<file path="src/rtl/dsi_pixel_fetch_pkg.sv">
// Shared definitions for the DSI pixel fetch block: host register map,
// fetch state encoding, STATUS layout and the line/frame tag helper.
package dsi_pixel_fetch_pkg;

    localparam logic [3:0] REG_FETCH_CTL    = 4'h8;
    localparam logic [3:0] REG_FETCH_XSIZE  = 4'h9;
    localparam logic [3:0] REG_FETCH_YSIZE  = 4'hA;
    localparam logic [3:0] REG_FETCH_STATUS = 4'hB;

    localparam int STATUS_ERR_BIT = 0;
    localparam int STATUS_CNT_LSB = 16;

    typedef enum logic [2:0] {
        ST_IDLE       = 3'd0,
        ST_WAIT_VS_HI = 3'd1,
        ST_WAIT_VS_LO = 3'd2,
        ST_FETCH      = 3'd3,
        ST_DRAIN      = 3'd4
    } fetch_state_e;

    // Field order matches the upper bits of a stored buffer entry.
    typedef struct packed {
        logic eof;
        logic eol;
        logic sol;
        logic sof;
    } pix_tags_t;

    // Tags of the word at position (x, y) in a frame of (xmax+1) x (ymax+1).
    function automatic pix_tags_t calc_tags(input logic [11:0] x, input logic [11:0] y,
                                            input logic [11:0] xmax, input logic [11:0] ymax);
        pix_tags_t t;
        t.sol = (x == 12'd0);
        t.eol = (x == xmax);
        t.sof = (x == 12'd0) && (y == 12'd0);
        t.eof = (x == xmax) && (y == ymax);
        return t;
    endfunction

endpackage

</file>
<file path="src/rtl/dsi_skid_buffer.sv">
// Two-entry skid buffer. The head entry is always the oldest word and is
// presented directly; flush drops everything without touching the data.
module dsi_skid_buffer #(
    parameter int g_width = 28
) (
    input  logic               clk,
    input  logic               rst,
    input  logic               flush,
    input  logic               push,
    input  logic [g_width-1:0] din,
    input  logic               pop,
    output logic [g_width-1:0] dout,
    output logic [1:0]         occupancy
);

    logic [g_width-1:0] head_r;
    logic [g_width-1:0] tail_r;
    logic [1:0]         occ_r;
    logic               pop_ok_s;
    logic               push_ok_s;

    assign pop_ok_s  = pop && (occ_r != 2'd0);
    assign push_ok_s = push && ((occ_r != 2'd2) || pop_ok_s);
    assign dout      = head_r;
    assign occupancy = occ_r;

    // Entry storage and occupancy; simultaneous push and pop keeps occupancy
    always_ff @(posedge clk) begin
        if (rst) begin
            occ_r  <= 2'd0;
            head_r <= '0;
            tail_r <= '0;
        end else if (flush) begin
            occ_r <= 2'd0;
        end else begin
            case ({push_ok_s, pop_ok_s})
                2'b10: begin
                    if (occ_r == 2'd0) begin
                        head_r <= din;
                    end else begin
                        tail_r <= din;
                    end
                    occ_r <= occ_r + 2'd1;
                end
                2'b01: begin
                    head_r <= tail_r;
                    occ_r  <= occ_r - 2'd1;
                end
                2'b11: begin
                    if (occ_r == 2'd1) begin
                        head_r <= din;
                    end else begin
                        head_r <= tail_r;
                        tail_r <= din;
                    end
                end
                default: begin
                    occ_r <= occ_r;
                end
            endcase
        end
    end

endmodule

</file>
<file path="src/rtl/dsi_pixel_fetch.sv">
// Pixel fetch: pulls one frame of words from the pixel source after each
// vsync falling edge, absorbs the source read latency in a skid buffer and
// presents a tagged valid/ready stream to the DSI packet assembler.
module dsi_pixel_fetch
    import dsi_pixel_fetch_pkg::*;
#(
    parameter int g_pixels_per_clock = 1,
    localparam int g_pixel_width = 24 * g_pixels_per_clock
) (
    input  logic                     clk_i,
    input  logic                     rst_i,
    input  logic [3:0]               host_a_i,
    input  logic [31:0]              host_d_i,
    output logic [31:0]              host_d_o,
    input  logic                     host_wr_i,
    input  logic                     fifo_empty_i,
    output logic                     fifo_rd_o,
    input  logic [g_pixel_width-1:0] fifo_pixels_i,
    input  logic                     pix_vsync_i,
    output logic [g_pixel_width-1:0] pix_o,
    output logic                     pix_valid_o,
    input  logic                     pix_ready_i,
    output logic                     pix_sof_o,
    output logic                     pix_sol_o,
    output logic                     pix_eol_o,
    output logic                     pix_eof_o,
    output logic                     frame_err_o
);

    fetch_state_e state_r;
    logic         enable_r;
    logic [11:0]  xsize_r;
    logic [11:0]  ysize_r;
    logic [11:0]  xlat_r;
    logic [11:0]  ylat_r;
    logic [11:0]  wx_r;
    logic [11:0]  wy_r;
    logic         frame_err_r;
    logic [15:0]  frame_cnt_r;
    logic [25:0]  total_r;
    logic [25:0]  issued_r;
    logic         inflight_r;
    logic [31:0]  host_d_r;

    logic [1:0]                 occ_s;
    logic [1:0]                 occ_eff_s;
    logic [g_pixel_width+3:0]   head_s;
    logic [g_pixel_width+3:0]   push_data_s;
    pix_tags_t                  tags_s;
    logic                       wr_ctl_s;
    logic                       wr_xsize_s;
    logic                       wr_ysize_s;
    logic                       wr_status_s;
    logic                       enable_nxt_s;
    logic                       pop_s;
    logic                       room_s;
    logic                       rd_s;
    logic                       err_s;
    logic                       flush_s;
    logic                       last_issue_s;
    logic [12:0]                xs1_s;
    logic [12:0]                ys1_s;
    logic [25:0]                total_calc_s;

    assign wr_ctl_s    = host_wr_i && (host_a_i == REG_FETCH_CTL);
    assign wr_xsize_s  = host_wr_i && (host_a_i == REG_FETCH_XSIZE);
    assign wr_ysize_s  = host_wr_i && (host_a_i == REG_FETCH_YSIZE);
    assign wr_status_s = host_wr_i && (host_a_i == REG_FETCH_STATUS);

    // A disabling write acts on the same edge it lands, so the block is idle
    // and silent in the very next cycle.
    assign enable_nxt_s = wr_ctl_s ? host_d_i[0] : enable_r;

    assign pix_valid_o = (occ_s != 2'd0);
    assign pop_s       = pix_valid_o && pix_ready_i;

    // Room is judged after this cycle's pop so a steady stream runs at one
    // word per clock with one entry held and one read in flight.
    assign occ_eff_s = occ_s - {1'b0, pop_s};
    assign room_s    = (occ_eff_s == 2'd0) || ((occ_eff_s == 2'd1) && !inflight_r);
    assign rd_s      = (state_r == ST_FETCH) && !fifo_empty_i && room_s && (issued_r < total_r);
    assign fifo_rd_o = rd_s;

    assign last_issue_s = rd_s && ((issued_r + 26'd1) == total_r);
    assign err_s   = ((state_r == ST_FETCH) || (state_r == ST_DRAIN)) && pix_vsync_i;
    assign flush_s = err_s || !enable_nxt_s;

    assign xs1_s        = {1'b0, xsize_r} + 13'd1;
    assign ys1_s        = {1'b0, ysize_r} + 13'd1;
    assign total_calc_s = xs1_s * ys1_s;

    assign tags_s      = calc_tags(wx_r, wy_r, xlat_r, ylat_r);
    assign push_data_s = {tags_s, fifo_pixels_i};

    assign {pix_eof_o, pix_eol_o, pix_sol_o, pix_sof_o, pix_o} = head_s;
    assign frame_err_o = frame_err_r;
    assign host_d_o    = host_d_r;

    dsi_skid_buffer #(
        .g_width(g_pixel_width + 4)
    ) u_skid (
        .clk      (clk_i),
        .rst      (rst_i),
        .flush    (flush_s),
        .push     (inflight_r),
        .din      (push_data_s),
        .pop      (pop_s),
        .dout     (head_s),
        .occupancy(occ_s)
    );

    // Host-writable control, geometry and sticky error (set beats clear)
    always_ff @(posedge clk_i) begin
        if (rst_i) begin
            enable_r    <= 1'b0;
            xsize_r     <= 12'd0;
            ysize_r     <= 12'd0;
            frame_err_r <= 1'b0;
        end else begin
            if (wr_ctl_s) begin
                enable_r <= host_d_i[0];
            end
            if (wr_xsize_s) begin
                xsize_r <= host_d_i[11:0];
            end
            if (wr_ysize_s) begin
                ysize_r <= host_d_i[11:0];
            end
            if (err_s) begin
                frame_err_r <= 1'b1;
            end else if (wr_status_s && host_d_i[STATUS_ERR_BIT]) begin
                frame_err_r <= 1'b0;
            end
        end
    end

    // Register readback, one cycle behind the address
    always_ff @(posedge clk_i) begin
        if (rst_i) begin
            host_d_r <= 32'd0;
        end else begin
            case (host_a_i)
                REG_FETCH_CTL:    host_d_r <= {31'd0, enable_r};
                REG_FETCH_XSIZE:  host_d_r <= {20'd0, xsize_r};
                REG_FETCH_YSIZE:  host_d_r <= {20'd0, ysize_r};
                REG_FETCH_STATUS: host_d_r <= {frame_cnt_r, 15'd0, frame_err_r};
                default:          host_d_r <= 32'd0;
            endcase
        end
    end

    // Frame sequencing, read accounting and write-side position counters
    always_ff @(posedge clk_i) begin
        if (rst_i) begin
            state_r     <= ST_IDLE;
            xlat_r      <= 12'd0;
            ylat_r      <= 12'd0;
            wx_r        <= 12'd0;
            wy_r        <= 12'd0;
            total_r     <= 26'd0;
            issued_r    <= 26'd0;
            inflight_r  <= 1'b0;
            frame_cnt_r <= 16'd0;
        end else begin
            inflight_r <= rd_s && !flush_s;
            if (rd_s) begin
                issued_r <= issued_r + 26'd1;
            end
            if (inflight_r) begin
                if (wx_r == xlat_r) begin
                    wx_r <= 12'd0;
                    wy_r <= wy_r + 12'd1;
                end else begin
                    wx_r <= wx_r + 12'd1;
                end
            end
            if (!enable_nxt_s) begin
                state_r <= ST_IDLE;
            end else begin
                case (state_r)
                    ST_IDLE: begin
                        state_r <= ST_WAIT_VS_HI;
                    end
                    ST_WAIT_VS_HI: begin
                        if (pix_vsync_i) begin
                            state_r <= ST_WAIT_VS_LO;
                        end
                    end
                    ST_WAIT_VS_LO: begin
                        if (!pix_vsync_i) begin
                            state_r  <= ST_FETCH;
                            xlat_r   <= xsize_r;
                            ylat_r   <= ysize_r;
                            total_r  <= total_calc_s;
                            issued_r <= 26'd0;
                            wx_r     <= 12'd0;
                            wy_r     <= 12'd0;
                        end
                    end
                    ST_FETCH: begin
                        if (pix_vsync_i) begin
                            state_r <= ST_WAIT_VS_LO;
                        end else if (last_issue_s) begin
                            state_r <= ST_DRAIN;
                        end
                    end
                    ST_DRAIN: begin
                        if (pix_vsync_i) begin
                            state_r <= ST_WAIT_VS_LO;
                        end else if ((occ_s == 2'd0) && !inflight_r) begin
                            state_r     <= ST_WAIT_VS_HI;
                            frame_cnt_r <= frame_cnt_r + 16'd1;
                        end
                    end
                    default: begin
                        state_r <= ST_IDLE;
                    end
                endcase
            end
        end
    end

endmodule

</file>
<file path="config.mk">
export PLATFORM = asap7
export DESIGN_NAME = dsi_pixel_fetch
export DESIGN_NICKNAME = d
export VERILOG_FILES = /design/src/rtl/dsi_pixel_fetch_pkg.sv /design/src/rtl/dsi_skid_buffer.sv /design/src/rtl/dsi_pixel_fetch.sv
export SDC_FILE = /design/constraint.sdc
export NUM_CORES = 1
export LEC_CHECK = 0
export BUFFER_PORTS_ARGS = -buffer_cell BUFx2_ASAP7_75t_R
export CORE_MARGIN = 1
export CORE_UTILIZATION = 40
export CORNER = WC
export DETAILED_ROUTE_END_ITERATION = 10
export PLACE_DENSITY = 0.69
export SETUP_SLACK_MARGIN = 5.0
export SLEW_MARGIN = 20
export SYNTH_ARGS = -nofsm -noshare
export SYNTH_HDL_FRONTEND = slang
export SYNTH_SLANG_ARGS = --single-unit
</file>
<file path="constraint.sdc">
# times in ps, capacitances in fF
create_clock -name clk_i -period 3640 [get_ports clk_i]
set_input_delay 364 -clock clk_i [delete_from_list [all_inputs] [get_ports clk_i]]
set_output_delay 364 -clock clk_i [all_outputs]
set_load 2 [all_outputs]
</file>
After elaboration in Yosys (flattened, before gate mapping)

Cells that the tools add are included.

Register bits after elaboration: 236
Output and inout bits: 63
Bits of input ports: 66
Logic and storage cells: 130

Magnitude comparators: 1
Mux-type cells: 32
Reductions and logical operators: 43
Multiply operators: 1
Bitwise logic cells: 3
Add/sub/neg operators: 9
Eq/ne operators: 24

Operator list:

| kind                                           | count |
|---|---|
| one-hot mux 32 bit (4 select lines)            | 1 |
| two-way mux 12 bit                             | 10 |
| two-way mux 28 bit                             | 4 |
| two-way mux 26 bit                             | 4 |
| one-hot mux 28 bit (3 select lines)            | 1 |
| one-hot mux 28 bit (2 select lines)            | 1 |
| adder 12 x 1 -> 13 bit (second input constant) | 2 |
| adder 26 x 1 -> 26 bit (second input constant) | 1 |
| == test 26 bit                                 | 1 |
| less-than comparator 26 bit                    | 1 |
| multiplier 13 x 13 -> 26 bit                   | 1 |
| adder 12 x 1 -> 12 bit (second input constant) | 2 |
| == test 12 bit                                 | 2 |
| zero test 12 bit                               | 2 |
| logical AND 1 bit                              | 18 |
| two-way mux 3 bit                              | 6 |
| adder 16 x 1 -> 16 bit (second input constant) | 1 |
| == test 4 bit (second input constant)          | 4 |
| one-hot mux 3 bit (5 select lines)             | 1 |
| AND reduction 4 bit                            | 3 |
| != test 2 bit (second input constant)          | 5 |
| nonzero test 2 bit                             | 4 |
| == test 2 x 1 -> 1 bit (second input constant) | 3 |
| == test 3 x 2 -> 1 bit (second input constant) | 2 |
| other kinds (19)                               | 33 |

Depth between registers and ports, before layout

Depth in word-level cells: 12
Gate-level depth with buffers: 28
Gate-level depth less buffers: 26

Cells and area by module

Synthesis repeated with hierarchy kept, for this count alone.

Cells, all modules: 2156
Area, all modules: 262.804 um^2

Modules (own cells, without submodules):

| module          | times used | seq. area each (um^2) | cells each | area each (um^2) |
|---|---|---|---|---|
| dsi_pixel_fetch | 1          | 50.447                | 1782       | 214.180 |
| dsi_skid_buffer | 1          | 16.913                | 374        | 48.624 |

Worst setup path before layout

Ideal clock, no wire load.

Kind: reg2reg
From: reg xsize_r[1]
To: reg total_r[22]
Setup time: 7.9 ps
Arrival time: 1417.3 ps
Buffers on the path: 3
Cell stages (with the launch flop): 27
Required time: 3632.1 ps
Clock period less this slack: 1425.2 ps
Path slack: 2214.8 ps
Path through: DFFHQNx1 -> BUFx2 -> OR4x1 -> OR3x1 -> OR2x2 -> XOR2x2 -> BUFx2 -> NAND2x1 -> FAx1 -> FAx1 -> INVx1 -> FAx1 -> INVx1 -> FAx1 -> INVx1 -> FAx1 -> OR2x2 -> MAJx2 -> MAJx2 -> MAJx2 -> OA31x2 -> AOI211x1 -> OA31x2 -> AOI221x1 -> XNOR2x1 -> OA211x2 -> BUFx6f

Word-level cells in the longest chain between the ends: 2

RTL lines:

| element                      | line                   | source |
|---|---|---|
| start, declared              | dsi_pixel_fetch.sv:32  | `logic [11:0] xsize_r;` |
| start signal, assigned       | dsi_pixel_fetch.sv:124 | `xsize_r <= host_d_i[11:0];` |
| adder 12 x 1 -> 13 bit       | dsi_pixel_fetch.sv:88  | `assign xs1_s = {1'b0, xsize_r} + 13'd1;` |
| multiplier 13 x 13 -> 26 bit | dsi_pixel_fetch.sv:90  | `assign total_calc_s = xs1_s * ys1_s;` |
| end signal, assigned         | dsi_pixel_fetch.sv:194 | `total_r <= total_calc_s;` |
| end, declared                | dsi_pixel_fetch.sv:40  | `logic [25:0] total_r;` |

Every way passes these cells.
A chain may end at the register's enable or synchronous reset.

Worst setup path after layout

From: reg ysize_r[1]
To: reg total_r[21]

Word-level cells in the longest chain between the ends: 2

RTL lines:

| element                      | line                   | source |
|---|---|---|
| start, declared              | dsi_pixel_fetch.sv:33  | `logic [11:0] ysize_r;` |
| start signal, assigned       | dsi_pixel_fetch.sv:127 | `ysize_r <= host_d_i[11:0];` |
| adder 12 x 1 -> 13 bit       | dsi_pixel_fetch.sv:89  | `assign ys1_s = {1'b0, ysize_r} + 13'd1;` |
| multiplier 13 x 13 -> 26 bit | dsi_pixel_fetch.sv:90  |  |

Every way passes these cells.

==> impl_metrics.tcl <==
set metrics [dict create \
    cp-start-kind "flip-flop" \
    yosysWarningCount 1 \
    cts_hold_buf 0 \
    clock_latency_ps 121 \
    synthTopCellsByArea "DFFHQNx1 (27%), FAx1 (8.1%), XNOR2x2 (7.0%)" \
    layout.nets 2103 \
    fin_setup_tns_ps 0 \
    drive_gt1_frac 0.3561 \
    drv_slew 0 \
    synth_area_per_cell_um2 0.1238 \
    syn_to_final_growth_pct 2.166 \
    wl_per_cell_um 2.211 \
    post-place-ws_ps 2084 \
    drc_errors 0 \
    io_pins 129 \
    async_reset_ff_frac 0 \
    die_h_um 26.85 \
    netlist_area_um2 247.1 \
    cts_sinks 231 \
    critPathLaunch "ysize_r[1]" \
    slew_headroom 0.2320 \
    hpwl_um 3575 \
    via_per_inst 7.622 \
    p_int_uw 85.01 \
    cp_slowest_cell "FAx1" \
    die-area_um2 721.1 \
    cts.htree.levels 1 \
    cts-buffers-inserted 14 \
    clockRootBuffer "BUFx8" \
    maxCapViolCount 0 \
    pwr-share-clk 0.389 \
    p_sw_frac 0.2231 \
    ys.flop_type "DFFHQNx1" \
    max_slew.worst_pin.slew_ps 245.8 \
    fmax_ghz 0.6360 \
    r2r-start "ysize_r[1]" \
    yosysTopAreaCellShare 0.2726 \
    vdd_drop_max_mv 0.3423 \
    rsz0062_at_grt "false" \
    wl_m3_um 2344 \
    vias 16220 \
    status "finished clean" \
    cts_tree "built" \
    port_buffers 104 \
    fp.coreArea_um2 609.0 \
    initial_core_util 0.4058 \
    timing.critical_path.cells "OR5x2, OR5x1, XNOR2x1, AOI21x1, NOR2x1, AO21x1, AO32x1, FAx1, INVx1, FAx1, INVx1, FAx1, INVx1, FAx1, OR2x2, AO32x1, AND2x2, AO221x1, AO221x1, AOI221x1, OR3x1, AO21x1, XNOR2x2, AOI21x1" \
    skew_ps 12.75 \
    hold_path.class "reg2reg" \
    required_ps 3730 \
    ys_seq_elements 231 \
    cts_buffer_depth 3 \
    ant_nets 0 \
    yosysSeqAreaShare 0.2726 \
    overflow 0 \
    path_clk_slew_ps 27 \
    drt-pass1-iter-count 4 \
    power_density_nw_per_um2 451.9 \
    drtIter0Drc 475 \
    grt_pass1_wl_um 7610 \
    grt_pass1_vias 15154 \
    path_buf_inv 3 \
    finalHoldViolCount 0 \
    cts_resized 0 \
    p_switching_uw 25.45 \
    grt_max_degree 53 \
    gp_congestion 0.5565 \
    synth_top_cell_by_area "DFFHQNx1" \
    syn_inst 1996 \
    seq_power_share 0.529 \
    cts_setup_buffers 0 \
    nFillCells 2814 \
    cpPeakStageDelay_ps 175 \
    worstHoldStart "xlat_r[2]" \
    crit_family "simple AND/OR/NAND/NOR gates" \
    grt_usage 0.07762 \
    leakagePower_uw 3.615 \
    drt_wl_total_um 4705 \
    combPwrFrac 0.082 \
    dr_wl_m4_um 384 \
    crit_path_end_kind "flip-flop" \
    cp_max_fo 12 \
    die_w_um 26.85 \
    post-route-period-util 0.4319 \
    setup_viol 0 \
    crit_top_cell "FAx1" \
    rows 91 \
    period_needed_ps 1572 \
    synthDistinctLibCells 45 \
    drt-m2-wl_um 1901 \
    layout_setup_ws_ps 2068 \
    worstPathArrival_ps 1663 \
    num_antenna_cells 0 \
    critPathKind "reg2reg" \
]
-- cell type report --
class,instances,area [um^2],share of cell area
clock inverter,5,0.6124,0.002426
clock buffer,18,5.001,0.01981
tap,182,5.307,0.02102
multi-input combinational,1296,153.1,0.6064
tie,4,0.1750,0.0006930
inverter,270,11.85,0.04695
sequential,231,67.36,0.2668
timing repair buffer,122,9.054,0.03586
-- stage by stage --
stage / cell area (um^2) / instances / hold WS [ps] / total power [uW] / utilization
floorplan: 247.2 / 1999 / 77.56 / 70.78 / -
global placement: 246.4 / 2100 / 81.05 / 71.66 / 0.4046
detailed placement: 246.6 / 2102 / 81.65 / 71.74 / 0.4050
CTS: 252.2 / 2125 / 82.01 / 114.3 / 0.4142
global route: 252.5 / 2128 / 83.08 / 116.4 / 0.4145
finish: 252.5 / 2128 / 82.12 / 114.1 / 0.4145
-- cells in the mapped netlist (14+ instances only) --
master,n
AND2x2,130
OR3x1,59
DFFHQNx1,231
FAx1,98
AND3x1,94
AOI21x1,25
XOR2x2,58
OA21x2,33
OAI22x1,28
XNOR2x2,108
OA22x2,14
OR2x2,54
OA211x2,113
AND4x1,19
AOI211x1,32
BUFx2,190
INVx1,269
MAJx2,24
NAND2x1,159
AO21x1,73
NOR2x1,56
OAI21x1,37
-- state kept, by name (all words and copies together), names as in the netlist, 12 cells and up --
name,flops
u_skid.dout,28
total_r,25
ylat_r,12
host_d_o,28
xlat_r,12
u_skid.tail_r,28
issued_r,26
wx_r,12
frame_cnt_r,16
xsize_r,12
ysize_r,12
wy_r,12
-- per-layer routing --
layer	up-vias	track usage	part of all wire
M1	6165	-	-
M5	0	0.01004	0.016
M3	847	0.1595	0.50
M7	-	0	0
M6	0	0	0
M4	61	0.01338	0.082
M2	9147	0.1925	0.40
-- path summary, 6_finish.rpt --
| path | slack, ps | depth (start not counted) | end |
|---|---|---|---|
| worst max-delay path | 2068 | 24 | total_r[21] |
| worst min-delay path | 82 | 1 | xlat_r[2] |
| worst max register to register | 2068 | 24 | total_r[21] |
| worst min register to register | 82 | 1 | xlat_r[2] |
-- placed cells by master, fill, tap and decap left out, types with 56 or more instances in the layout --
cell type	synthesis	final
INVx1	269	268
AND3x1	94	94
FAx1	98	98
NOR2x1	56	56
BUFx2	190	118
OA211x2	113	113
DFFHQNx1	231	231
XNOR2x2	108	108
XOR2x2	58	58
OR3x1	59	59
AO21x1	73	73
NAND2x1	159	159
AND2x2	130	130
-- worst register-to-register path: cells and delay by family (launching register included) --
kind            cells  stage delay (ps)
flops               1              128
buf+inv             3               96
simple gates        6              423
compound gates      9              376
xor+xnor            2              138
fa+ha+maj           4              381
-- power by group through the flow --
stage	clock (uW)	sequential, uW	combinational (uW)
after floorplan	0	62.2	8.60
after global placement	0	62.4	9.26
after detailed placement	0	62.4	9.34
after CTS	44.6	60.4	9.35
after global routing	46.4	60.3	9.70
final	44.3	60.4	9.38
-- cells by family after synthesis --
| family | count (synthesis) | share of synthesized area |
|---|---|---|
| adders and majority gates | 122 | 0.09370 |
| and+or+nand+nor | 608 | 0.2214 |
| buffers and inverters | 468 | 0.1077 |
| DFF | 231 | 0.2726 |
| AOI/OAI and AO/OA | 397 | 0.1945 |
| xor gates and xnor gates | 169 | 0.1099 |
| other | 1 | 0.0001770 |
Note: power is estimated with default switching activity, not from simulation.
